### config.mk
export PLATFORM = asap7
export DESIGN_NAME = branch_target_buffer_flat
export DESIGN_NICKNAME = d
export VERILOG_FILES = /design/src/rtl/bp_pkg.sv /design/src/rtl/branch_target_buffer_if.sv /design/src/rtl/btb_sat_counter.sv /design/src/rtl/branch_target_buffer.sv /design/src/flat_wrapper.sv
export SDC_FILE = /design/constraint.sdc
export NUM_CORES = 1
export LEC_CHECK = 0
export BUFFER_PORTS_ARGS = -buffer_cell BUFx4_ASAP7_75t_R
export CAP_MARGIN = 20
export CORE_MARGIN = 1
export CORE_UTILIZATION = 30
export CORNER = TC
export DETAILED_ROUTE_END_ITERATION = 6
export PLACE_DENSITY_LB_ADDON = 0.1
export SLEW_MARGIN = 0
export SYNTH_ARGS = -nofsm -noshare
export SYNTH_HDL_FRONTEND = slang
export SYNTH_SLANG_ARGS = --single-unit
### constraint.sdc
# times in ps, capacitances in fF
create_clock -name CLK -period 760 [get_ports CLK]
set_input_delay 152 -clock CLK [delete_from_list [all_inputs] [get_ports CLK]]
set_output_delay 152 -clock CLK [all_outputs]
set_load 1 [all_outputs]
### src/rtl/bp_pkg.sv
// Shared types and the saturating-counter rule for the branch target buffer.
package bp_pkg;

  typedef logic [31:0] word_t;

  typedef enum logic {
    BP_BIMODAL = 1'b0,
    BP_GSHARE  = 1'b1
  } bp_mode_t;

  // Widest counter supported; narrower counters are zero-extended into this.
  localparam int SAT_MAX_W = 4;

  function automatic logic [SAT_MAX_W-1:0] sat_update(logic [SAT_MAX_W-1:0] cnt,
                                                      logic taken, int cnt_w);
    logic [SAT_MAX_W-1:0] max_cnt;
    max_cnt = SAT_MAX_W'((1 << cnt_w) - 1);
    if (taken) return (cnt >= max_cnt) ? max_cnt : cnt + 1'b1;
    return (cnt == '0) ? '0 : cnt - 1'b1;
  endfunction

endpackage

### src/rtl/branch_target_buffer_if.sv
// Fetch-side lookup and resolution-side update signals of the branch target buffer.
interface branch_target_buffer_if
  import bp_pkg::*;
#(
  parameter int IDX_W = 4
);
  logic             clr;
  word_t            lookup_pc;
  logic             hit;
  logic             predict;
  word_t            target;
  logic [IDX_W-1:0] lookup_idx;
  logic             upd_en;
  word_t            upd_pc;
  logic [IDX_W-1:0] upd_idx;
  logic             upd_taken;
  word_t            upd_target;

  modport master (
    output clr, lookup_pc, upd_en, upd_pc, upd_idx, upd_taken, upd_target,
    input  hit, predict, target, lookup_idx
  );

  modport slave (
    input  clr, lookup_pc, upd_en, upd_pc, upd_idx, upd_taken, upd_target,
    output hit, predict, target, lookup_idx
  );
endinterface

### src/rtl/btb_sat_counter.sv
// Next value of a CNT_W-bit saturating direction counter after one resolved branch.
module btb_sat_counter
  import bp_pkg::*;
#(
  parameter int CNT_W = 2
) (
  input  logic [CNT_W-1:0] cnt,
  input  logic             taken,
  output logic [CNT_W-1:0] cnt_next
);
  logic [SAT_MAX_W-1:0] full;

  assign full     = sat_update(SAT_MAX_W'(cnt), taken, CNT_W);
  assign cnt_next = CNT_W'(full);
endmodule

### src/rtl/branch_target_buffer.sv
// Tagged branch target buffer: combinational lookup on the fetch PC, registered
// update from the resolution stage, bimodal or gshare indexing.
module branch_target_buffer
  import bp_pkg::*;
#(
  parameter int ENTRIES = 16,
  parameter int TAG_W   = 8,
  parameter int CNT_W   = 2,
  parameter int MODE    = 0,
  parameter int GHR_W   = 4
) (
  input logic                   CLK,
  input logic                   RST,
  branch_target_buffer_if.slave bus
);
  localparam int IDX_W = $clog2(ENTRIES);
  localparam bit GSHARE = (MODE == int'(BP_GSHARE));
  localparam logic [CNT_W-1:0] CNT_RST   = CNT_W'((1 << (CNT_W - 1)) - 1);
  localparam logic [CNT_W-1:0] CNT_ALLOC = CNT_W'(1 << (CNT_W - 1));

  typedef struct packed {
    logic             valid;
    logic [TAG_W-1:0] tag;
    word_t            target;
    logic [CNT_W-1:0] cnt;
  } btb_entry_t;

  btb_entry_t       tbl_q [ENTRIES];
  logic [GHR_W-1:0] ghr_q;

  // Shifts consume the whole PC so the unused high/low bits need no special handling.
  function automatic logic [IDX_W-1:0] idx_of(word_t pc, logic [GHR_W-1:0] ghr);
    logic [IDX_W-1:0] pidx;
    pidx = IDX_W'(pc >> 2);
    return GSHARE ? (pidx ^ IDX_W'(ghr)) : pidx;
  endfunction

  function automatic logic [TAG_W-1:0] tag_of(word_t pc);
    return TAG_W'(pc >> (IDX_W + 2));
  endfunction

  logic [IDX_W-1:0] look_idx;
  btb_entry_t       look_e;

  assign look_idx       = idx_of(bus.lookup_pc, ghr_q);
  assign look_e         = tbl_q[look_idx];
  assign bus.lookup_idx = look_idx;
  assign bus.hit        = look_e.valid && (look_e.tag == tag_of(bus.lookup_pc));
  assign bus.predict    = bus.hit && (look_e.cnt >= CNT_ALLOC);
  assign bus.target     = bus.predict ? look_e.target : bus.lookup_pc + 32'd4;

  btb_entry_t       upd_e;
  btb_entry_t       upd_new;
  logic [TAG_W-1:0] upd_tag;
  logic             upd_match;
  logic [CNT_W-1:0] cnt_next;

  assign upd_e     = tbl_q[bus.upd_idx];
  assign upd_tag   = tag_of(bus.upd_pc);
  assign upd_match = upd_e.valid && (upd_e.tag == upd_tag);

  btb_sat_counter #(.CNT_W(CNT_W)) u_cnt (
    .cnt      (upd_e.cnt),
    .taken    (bus.upd_taken),
    .cnt_next (cnt_next)
  );

  // A miss on a not-taken branch rewrites the entry unchanged.
  always_comb begin
    upd_new = upd_e;
    if (upd_match) begin
      upd_new.cnt = cnt_next;
      if (bus.upd_taken) upd_new.target = bus.upd_target;
    end else if (bus.upd_taken) begin
      upd_new.valid  = 1'b1;
      upd_new.tag    = upd_tag;
      upd_new.target = bus.upd_target;
      upd_new.cnt    = CNT_ALLOC;
    end
  end

  always_ff @(posedge CLK) begin
    if (RST) begin
      for (int i = 0; i < ENTRIES; i++) begin
        tbl_q[i].valid  <= 1'b0;
        tbl_q[i].tag    <= '0;
        tbl_q[i].target <= '0;
        tbl_q[i].cnt    <= CNT_RST;
      end
      ghr_q <= '0;
    end else if (bus.clr) begin
      for (int i = 0; i < ENTRIES; i++) tbl_q[i].valid <= 1'b0;
      ghr_q <= '0;
    end else if (bus.upd_en) begin
      tbl_q[bus.upd_idx] <= upd_new;
      if (GSHARE) ghr_q <= GHR_W'({ghr_q, bus.upd_taken});
    end
  end
endmodule

### src/flat_wrapper.sv
// flat-port wrapper written by rule: the top's interface ports become plain ports
module branch_target_buffer_flat import bp_pkg::*;
#(
  parameter int ENTRIES = 16,
  parameter int TAG_W   = 8,
  parameter int CNT_W   = 2,
  parameter int MODE    = 0,
  parameter int GHR_W   = 4
)
  (CLK, RST, bus_clr, bus_lookup_pc, bus_upd_en, bus_upd_pc, bus_upd_idx, bus_upd_taken, bus_upd_target, bus_hit, bus_predict, bus_target, bus_lookup_idx);
  branch_target_buffer_if #(.IDX_W(4)) bus_i ();
  input logic CLK;
  input logic RST;
  input wire logic [$bits(bus_i.clr)-1:0] bus_clr;
  input wire logic [$bits(bus_i.lookup_pc)-1:0] bus_lookup_pc;
  input wire logic [$bits(bus_i.upd_en)-1:0] bus_upd_en;
  input wire logic [$bits(bus_i.upd_pc)-1:0] bus_upd_pc;
  input wire logic [$bits(bus_i.upd_idx)-1:0] bus_upd_idx;
  input wire logic [$bits(bus_i.upd_taken)-1:0] bus_upd_taken;
  input wire logic [$bits(bus_i.upd_target)-1:0] bus_upd_target;
  output wire logic [$bits(bus_i.hit)-1:0] bus_hit;
  output wire logic [$bits(bus_i.predict)-1:0] bus_predict;
  output wire logic [$bits(bus_i.target)-1:0] bus_target;
  output wire logic [$bits(bus_i.lookup_idx)-1:0] bus_lookup_idx;
  assign bus_i.clr = bus_clr;
  assign bus_i.lookup_pc = bus_lookup_pc;
  assign bus_i.upd_en = bus_upd_en;
  assign bus_i.upd_pc = bus_upd_pc;
  assign bus_i.upd_idx = bus_upd_idx;
  assign bus_i.upd_taken = bus_upd_taken;
  assign bus_i.upd_target = bus_upd_target;
  assign bus_hit = bus_i.hit;
  assign bus_predict = bus_i.predict;
  assign bus_target = bus_i.target;
  assign bus_lookup_idx = bus_i.lookup_idx;
  branch_target_buffer #(.ENTRIES(ENTRIES), .TAG_W(TAG_W), .CNT_W(CNT_W), .MODE(MODE), .GHR_W(GHR_W)) u_core (.CLK(CLK), .RST(RST), .bus(bus_i));
endmodule
### Word level (Yosys, flattened, before mapping)

Memory sizes are Yosys's and may differ from the RTL's.
Cells that the tools add are included.

* add/subtract/negate cells: 3
* $lt $le $gt $ge: 2
* eq/ne operators: 2
* multiplexer cells: 38
* bitwise gates (word level): 16
* reductions and logical operators: 5

Operator list (count)
* two-way mux 43 bit: 2
* two-way mux 32 bit: 2
* OR reduction 43 bit: 1
* two-way mux 34 bit: 1
* adder 32 x 3 -> 32 bit, second input constant: 1
* two-way mux 1 bit: 26
* equality test 8 bit: 2
* bitwise OR 1 bit: 16
* two-way mux 2 bit: 5
* two-way mux 9 bit: 1
* greater-or-equal comparator 2 bit, second input constant: 2
* two-way mux 4 bit: 1
* logical AND 1 bit: 3
* adder 2 x 1 -> 2 bit, second input constant: 1
* zero test 2 bit: 1
* subtractor 2 x 1 -> 2 bit, second input constant: 1

* register bits after elaboration: 0
* RAM bits: 688
* input bits: 105
* output and inout port bits: 38
* word-level logic and storage cells: 67
* memories kept: 1

Memories
* u_core.tbl_q: depth 16, width 43, rd ports 2, clocked after Yosys merged registers in 0, wr ports 16, line branch_target_buffer.sv:28 `btb_entry_t tbl_q [ENTRIES];`

### Logic depth before layout (Yosys ltp)

Gate-level depths: netlist of the first run.
An unclocked memory read counts as a cell.

* depth after elaboration: 7
* mapped depth: 12
* depth with buffers taken out: 8

### Modules after synthesis

A second synthesis of the first run with hierarchy kept.

* cells, all modules: 5450
* area, all modules: 640.120 um2

Modules (own cells, without submodules)
* branch_target_buffer: instances 1, cells an instance 5447, area an instance 639.800 um2, sequential area each 200.621 um2
* btb_sat_counter: instances 1, cells an instance 3, area an instance 0.321 um2, sequential area each 0.000 um2

### Worst setup path before layout of the first run

No wires, ideal clock.

* kind: in2out
* start: input bus_lookup_pc[3]
* end: output bus_target[14]
* arrival time: 479.4 ps
* data required time: 608.0 ps
* setup slack: 128.6 ps
* cell stages on the path: 11
* path buffers: 4
* cell sequence: BUFx6f -> BUFx4f -> BUFx4f -> OA211x2 -> AO21x1 -> OA21x2 -> OA21x2 -> OR5x2 -> BUFx3 -> OR4x1 -> OA21x2

* longest elaborated chain between the ends: 5
* elaborated cells between the ends (all ways): 7
* classes of those cells: 1 x add/sub; 1 x order compare; 1 x eq/ne; 1 x mux; 2 x reduce/logical; 1 x memory

Ends and longest elaborated chain
* from (decl): line flat_wrapper.sv:15 `input wire logic [$bits(bus_i.lookup_pc)-1:0] bus_lookup_pc;`
* memory (16 x 43 bit)
* equality test 8 bit: line branch_target_buffer.sv:48 `assign bus.hit = look_e.valid && (look_e.tag == tag_of(bus.lookup_pc));`
* logical AND 1 bit: line branch_target_buffer.sv:48
* logical AND 1 bit: line branch_target_buffer.sv:49 `assign bus.predict = bus.hit && (look_e.cnt >= CNT_ALLOC);`
* two-way mux 32 bit (*): line branch_target_buffer.sv:50 `assign bus.target = bus.predict ? look_e.target : bus.lookup_pc + 32'd4;`
* to (decl): line flat_wrapper.sv:23 `output wire logic [$bits(bus_i.target)-1:0] bus_target;`

Every way passes the cells marked *; elsewhere a longest branch is shown, timed or not.

### Worst setup path in the final report of the first run

* start: input bus_lookup_pc[2]
* end: output bus_target[24]

Same word-level chain as after synthesis.

==> reports/results.tsv, run 1 <==
metric	value	unit
endpoint_kind	output pin	
synth.area.top_cells	DFFHQNx1 32%, OA21x2 13%, OA211x2 12%	
grt_use_m2	28.56	%
r2r-start	u_core.tbl_q[1][35]	
grt_util_m4	2.504	%
regMostFlops	u_core.tbl_q	
route.m4.wl	1712	um
cts_buffer_depth	3	
dr_wl_m3	10550	um
min_period	755.8	ps
postRouteAntennaNets	0	
clock_tree.root_cell	BUFx16f	
synth_nets	5363	
grt_max_degree	119	
wire_per_inst	4.092	um
largestRegisters	u_core.tbl_q: 688 flops	
core_area	2070	um2
num_vias	50710	
crit_arrival	604	ps
syn2layout_area_growth	3.966	%
path_class	in2out	
slew_viol_final	75	
syn_inst	5258	
r2r-end	u_core.tbl_q[2][0]	
final.period_utilization	99.45	%
fmax	1323	MHz
holdWs	70.97	ps
hold_depth	2	
async_reset_ff_share	0	%
largest_register_ffs	688	
clk_pin_slew	15	ps
p_per_area	4156	nW/um2
grt-busiest-layer	M2	
setup_viol	0	
drc	0	
startpoint	bus_lookup_pc[2]	
synth_top_area_share	32.02	%
io_buffers	118	
max_slew.worst_pin.slew	350.2	ps
cts_hold_buf	0	
synth_warnings	1	
synth.largest_area_cell	DFFHQNx1	
crit_slowest_cell	OA211x2	
start_kind	input port	
fp.dieH	47.70	um
htreeDepth	2	
instances_no_fill	5466	
hp-class	reg2reg	
grt_pass1_wl	30250	um
vias_per_cell	9.277	
worst_ep_required_time	608	ps
fin_nets	5116	
max_stage_delay	87	ps
grt_util_all_layers	11.29	%
clock_latency	96	ps
routed_wl	22370	um
outcome	complete, but fails checks	
worst-r2r-setup-slack	344	ps
hp-start	u_core.tbl_q[8][1]	
tns	0	ps
drt_iter0_drc	1241	
crit_fanout	112	
post_synth_and_or_nand_nor_area_fraction	18.41	%
synth_comb_area_leader	compound AO/OA/AOI/OAI gates	
fill_cells	9658	
ys_ff_latch	688	
place_congestion	0.5752	
cts_tree	done	
relSlewSlack	-9.430	%
synthFlopType	DFFHQNx1	
gr-total-overflow	0	
synth.avg_cell_area	0.1192	um2
rsz0062_at_grt	no	
synth_cell_type_count	44	
grt_pass1_vias	41750	
path_cells	BUFx12, BUFx3, BUFx6f, OA211x2, OR3x1, AO21x1, NAND2x1, AOI21x1, BUFx4	
hold_viol	0	
wl_m2	9809	um
clkSinkCount	688	
numCtsBuffers	46	
ios	143	
n_antenna_cell	0	
drive_gt1_share	38.67	%
place_inst	5382	
row_count	168	
syn_area	626.5	um2
synth-seq-area-share	32.02	%
dpl.hpwl	12880	um
die_w	47.70	um
cap_violations	0	
dr.pass1.iters	4	
synth-compound-area-share	38.88	%
clock-skew-final	11.76	ps
whs_endpoint	u_core.tbl_q[8][1]	
reg2regPathDepth	8	
grtUsagem3	22.59	%
synth-adder-area-share	0.02094	%
p_leak	0.6574	uW
synth_xor_xnor_area_share	0.8983	%
die_area	2275	um2
post-route-util	31.47	%
violations	slew limit	
max-vdd-ir-drop	2.562	mV
start_util	30.27	%
-- cell usage after synthesis (all sizes together), types with 5 or more instances --
cell	n
OR4	63
AO221	5
AND5	7
NOR3	5
AOI211	5
OA33	14
DFFHQN	688
XOR2	8
OA211	669
OA31	14
AO32	11
XNOR2	27
AO22	7
INV	419
AO21	420
OAI21	303
AOI21	21
OA21	789
OR3	256
OR2	7
BUF	558
OR5	5
AND3	135
AND2	58
NOR2	40
NAND2	697
AND4	17
-- kinds of logic (layout without fill, tap and decap cells) --
| family | Yosys count | in the layout |
|---|---|---|
| DFF | 688 | 688 |
| AOI/OAI and AO/OA | 2266 | 2266 |
| and+or+nand+nor | 1291 | 1291 |
| xor gates and xnor gates | 35 | 35 |
| adders and majority gates | 1 | 1 |
| buffers and inverters | 977 | 764 |
-- layer usage --
| metal | vias to the layer above | part of all wire (%) |
|---|---|---|
| M5 | 0 | 1.3 |
| M4 | 207 | 7.7 |
| M2 | 29850 | 44 |
| M1 | 17970 | - |
| M7 | - | 0 |
| M6 | 0 | 0 |
| M3 | 2678 | 47 |
-- through the flow --
| step | setup slack, ps | area (um2) | total power (uW) |
|---|---|---|---|
| floorplan | 128.6 | 626.5 | 1481 |
| global placement | 10.42 | 624.7 | 1560 |
| detailed placement | 7.418 | 624.7 | 1559 |
| CTS | 7.504 | 650.7 | 2715 |
| global route | 7.645 | 651.3 | 2767 |
| finish | 4.173 | 651.3 | 2707 |
-- area by class of cell --
type	instances	area [um2]	area share, %
multi-input combinational	3593	364.7	56.00
inverter	419	18.55	2.847
tap	421	12.28	1.885
sequential	688	200.6	30.80
timing repair buffer	263	29.22	4.486
clock buffer	79	25.68	3.942
clock inverter	3	0.2624	0.04029
-- cells in the final DEF (no fill, tap or decap), types with 7 or more instances in the layout --
master    count
BUFx4       114
XOR2x2        8
BUFx24       49
BUFx2        11
DFFHQNx1    688
OR3x1       256
OR2x2         7
BUFx10       13
BUFx3        87
AOI21x1      21
OA211x2     669
OA31x2       14
AND3x1      135
AND2x2       58
NOR2x1       39
AO22x1        7
AO21x1      420
AO32x1       11
OAI21x1     303
OA33x2       14
OA21x2      789
OR4x1        63
BUFx6f       50
AND4x1       16
INVx1       411
XNOR2x2      26
BUFx4f       10
NAND2x1     696
-- what timing repair did --
item / CTS / global route
hold endpoints to repair: 0 / 0
setup buffers: 0 / 1
setup endpoints to repair: 0 / 3
resized for setup: 0 / 2
-- critical path: cells and delay by family --
kind                   cells  cell delay (ps)
AO/OA/AOI/OAI              3              126
AND/OR/NAND/NOR            2               56
buffers and inverters      4              154
-- how the worst max path moves through the flow --
stage,depth (start not counted),endpoint
3_5_place_dp,11,bus_target[23]
2_1_floorplan,11,bus_target[14]
5_1_grt,13,bus_target[27]
3_3_place_gp,11,bus_target[23]
6_report,9,bus_target[24]
4_1_cts,11,bus_target[23]
-- where the power goes --
part / switching (uW) / internal [uW] / total [uW]
combinational: 245 / 176 / 421
clock: 433 / 745 / 1180
sequential: 10.8 / 1100 / 1110
total: 689 / 2020 / 2710
Power figures use the tool's default switching activity.
==> run 2, diff against run 1 <==
Settings changed: BUFFER_PORTS_ARGS -buffer_cell BUFx4_ASAP7_75t_R to unset, DONT_BUFFER_PORTS set to 1, SETUP_SLACK_MARGIN set to 10.0, SLEW_MARGIN 0 to unset.
==> run 2 against run 1 <==
The flow still finishes with violations (slew limit). Clock skew down 2.0 ps. Cell count is 2.3% lower. Critical path depth is 2 lower.
==> reports/results.tsv, run 2 (synthesis gave the netlist of run 1 again) <==
metric	value	unit
crit_arrival	602	ps
clk_pin_slew	16	ps
gr-total-overflow	0	
grt_max_degree	253	
p_per_area	4084	nW/um2
fill_cells	9556	
fp.dieH	47.70	um
cts_hold_buf	0	
ios	143	
crit_top_cell	BUFx24	
largest_register_ffs	688	
syn2layout_area_growth	3.028	%
row_count	168	
layout_setup_ws	5.709	ps
hold_depth	2	
crit_slowest_cell	BUFx24	
place_congestion	0.5533	
endpoint_kind	output pin	
critical-path-top-delay-family	buffers and inverters	
path_cells	BUFx24, BUFx24, OA211x2, OR3x1, AND3x1, OR4x1, OA21x2	
dr_wl_m3	10950	um
postRouteAntennaNets	0	
grt_pass1_vias	41330	
clock_tree.root_cell	BUFx16f	
crit_cells	7	
tns	0	ps
relSlewSlack	-38.49	%
max_stage_delay	81	ps
outcome	complete, but fails checks	
numCtsBuffers	46	
dpl.hpwl	12050	um
rsz0062_at_grt	yes	
wire_per_inst	4.323	um
routed.top_layer	M5	
crit_fanout	144	
clock_latency	94	ps
violations	slew limit	
min_period	754.3	ps
mostFrequentLayoutCells	789 x OA21x2, 691 x NAND2x1, 688 x DFFHQNx1, 669 x OA211x2, 420 x AO21x1	
dp_slack	7.929	ps
multi_input_area	365.1	um2
dr.pass1.iters	5	
cap_violations	0	
io_buffers	0	
setup_viol	0	
hp-class	reg2reg	
largestRegisters	u_core.tbl_q: 688 flops	
grt_pass1_wl	30310	um
cts_buffer_depth	3	
num_vias	50990	
fmax	1326	MHz
htreeDepth	2	
drive_gt1_share	37.21	%
max-vdd-ir-drop	2.110	mV
regMostFlops	u_core.tbl_q	
vias_per_cell	9.550	
final.period_utilization	99.25	%
grt_util_all_layers	11.39	%
path_buf_inv	2	
drc	0	
die_w	47.70	um
max_slew.worst_pin.slew	443.2	ps
cts_tree	done	
worst_ep_required_time	608	ps
hold_viol	0	
fin_nets	4993	
start_util	30.27	%
wl_m2	9925	um
n_antenna_cell	0	
clkSinkCount	688	
route.m4.wl	1835	um
core_area	2070	um2
clock-skew-final	9.808	ps
p_leak	0.6555	uW
drt_iter0_drc	1141	
reg2regPathDepth	8	
final_common_cell	OA21x2	
slew_viol_final	47	
path_class	in2out	
routed_wl	23080	um
die_area	2275	um2
register_area	200.6	um2
start_kind	input port	
## run 2: cell count changes in the layout (fill, tap and decap cells not counted), moves of 5 or more
cell     previous run  this run
BUFx4             114         0
BUFx3              87        61
BUFx6f             50        37
BUFx16f             5        17
BUFx24             49        61
NAND2x1           696       691
NAND2x2             1         6
## run 2: timing repair
item / CTS / global route
pin swaps: 1 / 23
gates cloned: 0 / 16
gates resized for setup: 1 / 27
setup buffers: 2 / 17
endpoints found under the setup margin: 5 / 34
## run 2: path summary, 6_finish.rpt
path | to | startpoint | slack (ps)
setup / recovery | bus_target[13] | bus_lookup_pc[2] | 6
hold / removal | u_core.tbl_q[6][1] | u_core.tbl_q[6][1] | 71
setup reg to reg | u_core.tbl_q[13][0] | u_core.tbl_q[1][35] | 345
hold reg to reg | u_core.tbl_q[6][1] | u_core.tbl_q[6][1] | 71
## run 2: through the flow
| stage | util [%] | hold slack [ps] | power, uW | instances | cell area, um2 |
|---|---|---|---|---|---|
| floorplan | - | 67.64 | 1481 | 5258 | 626.5 |
| global placement | 29.49 | 69.04 | 1511 | 5219 | 610.5 |
| detailed placement | 29.49 | 70.07 | 1511 | 5219 | 610.5 |
| CTS | 30.70 | 57.22 | 2624 | 5299 | 635.4 |
| global route | 31.19 | 66.25 | 2695 | 5339 | 645.5 |
| finish | 31.19 | 70.71 | 2636 | 5339 | 645.5 |
## run 2: layer usage
layer	vias up	global-route usage, %
M1	17720	-
M2	30290	28.21
M3	2745	23.00
M4	232	2.538
M5	0	1.475
M6	0	0
M7	-	0
## run 2: final cells by class
class | count | share of cell area (%)
tap | 421 | 1.902
clock inverter | 5 | 0.1084
inverter | 419 | 2.889
clock buffer | 73 | 3.711
timing repair inverter | 1 | 0.01355
multi-input combinational | 3593 | 56.56
timing repair buffer | 139 | 3.738
sequential | 688 | 31.08
## run 2: tightest hold or removal path, delay by kind of cell (launching register included)
family,cells,cell delay (ps)
AO/OA/AOI/OAI,1,23
buffers and inverters,1,12
flip-flops,1,49
## run 2: power by group
group / switching [uW] / internal, uW
clock: 436 / 698
sequential: 10.8 / 1100
combinational: 221 / 173
==> run 3, diff against run 2 <==
Settings changed: ABC_AREA set to 1.
==> run 3 against run 2 <==
Utilization is essentially flat. Area after synthesis shrank 6.4%. Via count shrank 9.7%. Maximum frequency shrank 1.7%. Critical endpoint is now bus_target[30]. Combinational power shrank 26%. Total power shrank 6.6%. Clock power shrank 4%. Routed wire length shrank 2.0%. The run ends with slew limit, setup timing unresolved. Clock-buffer cell count shrank 5. Largest power group is now registers. Sequential share of layout area grew 2.0 points.
==> reports/results.tsv, run 3 <==
metric	value	unit
largest_register_ffs	688	
syn_area	586.3	um2
synth.avg_cell_area	0.1287	um2
worst_ep_required_time	608	ps
path_cells	AND2x2, BUFx10, AO21x1, AO221x1, AND2x2, AO32x1, NAND3x1, NAND2x1	
max_slew.worst_pin.slew	371.9	ps
path_class	in2out	
fp.dieH	46.21	um
max-vdd-ir-drop	1.942	mV
critPathCapture	bus_target[30]	
dp_slack	13.50	ps
r2r-start	u_core.tbl_q[3][38]	
grt_use_m2	29.11	%
reg2regPathDepth	13	
crit_top_cell	AND2x2	
start_kind	input port	
yosysMostFrequentCell	INVx1	
grt-busiest-layer	M2	
crit_slowest_cell	AO21x1	
relSlewSlack	-16.23	%
gr-total-overflow	0	
p_per_area	4063	nW/um2
routed_wl	22610	um
largestRegisters	u_core.tbl_q: 688 flops	
clock_tree.root_cell	BUFx16f	
clkSinkCount	688	
rsz0062_at_grt	no	
drive_gt1_share	13.15	%
grt_util_m4	2.901	%
r2r-end	u_core.tbl_q[12][0]	
endpoint_kind	output pin	
layout_setup_ws	-7.557	ps
ios	143	
syn_inst	4555	
max_stage_delay	62	ps
worst-r2r-setup-slack	311	ps
fmax	1303	MHz
wire_per_inst	4.722	um
syn2layout_area_growth	3.407	%
place_inst	4705	
setup_viol	1	
postRouteAntennaNets	0	
htreeDepth	2	
dr.pass1.iters	4	
drt_iter0_drc	895	
synth_nets	4660	
start_util	30.16	%
netlist_top_cells_count	696 x INVx1, 688 x DFFHQNx1, 484 x OAI22x1	
clock-skew-final	12.56	ps
io_buffers	0	
regMostFlops	u_core.tbl_q	
mostFrequentLayoutCells	688 x DFFHQNx1, 669 x INVx1, 484 x OAI22x1, 395 x NAND2x1, 297 x OAI21x1	
grt_max_degree	83	
synth.largest_area_cell	DFFHQNx1	
num_vias	46050	
place_congestion	0.5688	
final_cell_area	606.3	um2
startpoint	bus_lookup_pc[3]	
clk_pin_slew	16	ps
fill_cells	9064	
synth_warnings	1	
grt_pass1_vias	37930	
final.period_utilization	101.0	%
fin_nets	4453	
outcome	complete, but fails checks	
hp-class	reg2reg	
cts_tree	done	
critical-path-top-delay-family	compound AO/OA/AOI/OAI gates	
grtUsagem3	24.92	%
synth_top_area_share	34.22	%
numCtsBuffers	43	
hold_viol	0	
register_area	200.6	um2
dpl.hpwl	13350	um
grt_pass1_wl	29860	um
multi_input_area	320.1	um2
core_area	1944	um2
final_common_cell	DFFHQNx1	
cts_hold_buf	0	
placed_area	582.0	um2
ys_ff_latch	688	
crit_cells	8	
p_leak	0.5244	uW
synth-seq-area-share	34.22	%
crit_arrival	616	ps
cts_buffer_depth	3	
violations	slew limit, setup timing	
slew_viol_final	41	
synth.area.top_cells	DFFHQNx1 34%, OAI22x1 12%, AO22x1 6.1%	
n_antenna_cell	0	
crit_fanout	79	
vias_per_cell	9.615	
path_buf_inv	1	
instances_no_fill	4789	
synthFlopType	DFFHQNx1	
die_w	46.21	um
cap_violations	0	
grt_util_all_layers	12.15	%
clock_latency	95	ps
die_area	2135	um2
drc	0	
async_reset_ff_share	0	%
min_period	767.6	ps
row_count	163	
synth_cell_type_count	42	
-- run 3: cell count changes after synthesis, sizes merged, moves of 144 or more --
cell / delta
AO22: +264
OAI22: +483
NAND2: -297
BUF: -144
INV: +295
OA211: -665
OA21: -595
OR3: -239
AO21: -172
AO221: +159
NOR2: +166
-- run 3: cell families (layout without fill, tap and decap cells) --
kind of cell	count (synthesis)	after routing	synth area share, %
buffers and inverters	1128	954	11.19
AO/OA/AOI/OAI	1905	1905	40.67
flip-flops	688	688	34.22
AND/OR/NAND/NOR	802	802	13.05
XOR/XNOR	32	32	0.8778
-- run 3: timing repair --
item	CTS	global route
pin swaps	0	1
setup buffers	0	5
resized for setup	1	5
setup endpoints to repair	2	32
-- run 3: worst min-delay path by stage --
| stage | slack [ps] | depth (start not counted) | end | start |
|---|---|---|---|---|
| 3_3_place_gp | 53 | 1 | u_core.tbl_q[3][10] | u_core.tbl_q[3][10] |
| 6_report | 53 | 1 | u_core.tbl_q[7][32] | u_core.tbl_q[7][32] |
| 4_1_cts | 53 | 1 | u_core.tbl_q[2][26] | u_core.tbl_q[2][26] |
| 3_5_place_dp | 53 | 1 | u_core.tbl_q[1][4] | u_core.tbl_q[1][4] |
| 5_1_grt | 54 | 1 | u_core.tbl_q[0][22] | u_core.tbl_q[0][22] |
| 2_1_floorplan | 52 | 1 | u_core.tbl_q[10][1] | u_core.tbl_q[10][1] |
-- run 3: routing by layer --
metal	up-vias	share of wire (%)	routed length [um]
M7	-	0	0
M6	0	0	0
M5	0	2.3	524
M4	301	8.2	1858
M3	2775	48	10950
M2	27470	41	9280
M1	15500	-	-
-- run 3: power breakdown --
| part | total [uW] | internal, uW | leakage, uW | switching (uW) |
|---|---|---|---|---|
| sequential | 1090 | 1090 | 0.151 | 5.21 |
| clock | 1080 | 646 | 0.0363 | 432 |
| combinational | 293 | 75.0 | 0.337 | 218 |
-- run 3: final cells by class --
class,count,share of cell area [%]
Clock buffer,68,3.643
Clock inverter,10,0.2068
Inverter,714,5.278
Multi-Input combinational cell,2739,52.80
Sequential cell,688,33.09
Tap cell,408,1.962
Timing Repair Buffer,162,3.020
-- run 3: metrics by stage --
stage,total power (uW),utilization [%],TNS (ps),hold WS (ps)
floorplan,1364,-,0,51.71
CTS,2467,31.14,0,53.33
global route,2511,31.19,0,54.12
global placement,1416,29.94,0,53.14
finish,2463,31.19,-7.557,53.20
detailed placement,1415,29.94,0,52.93
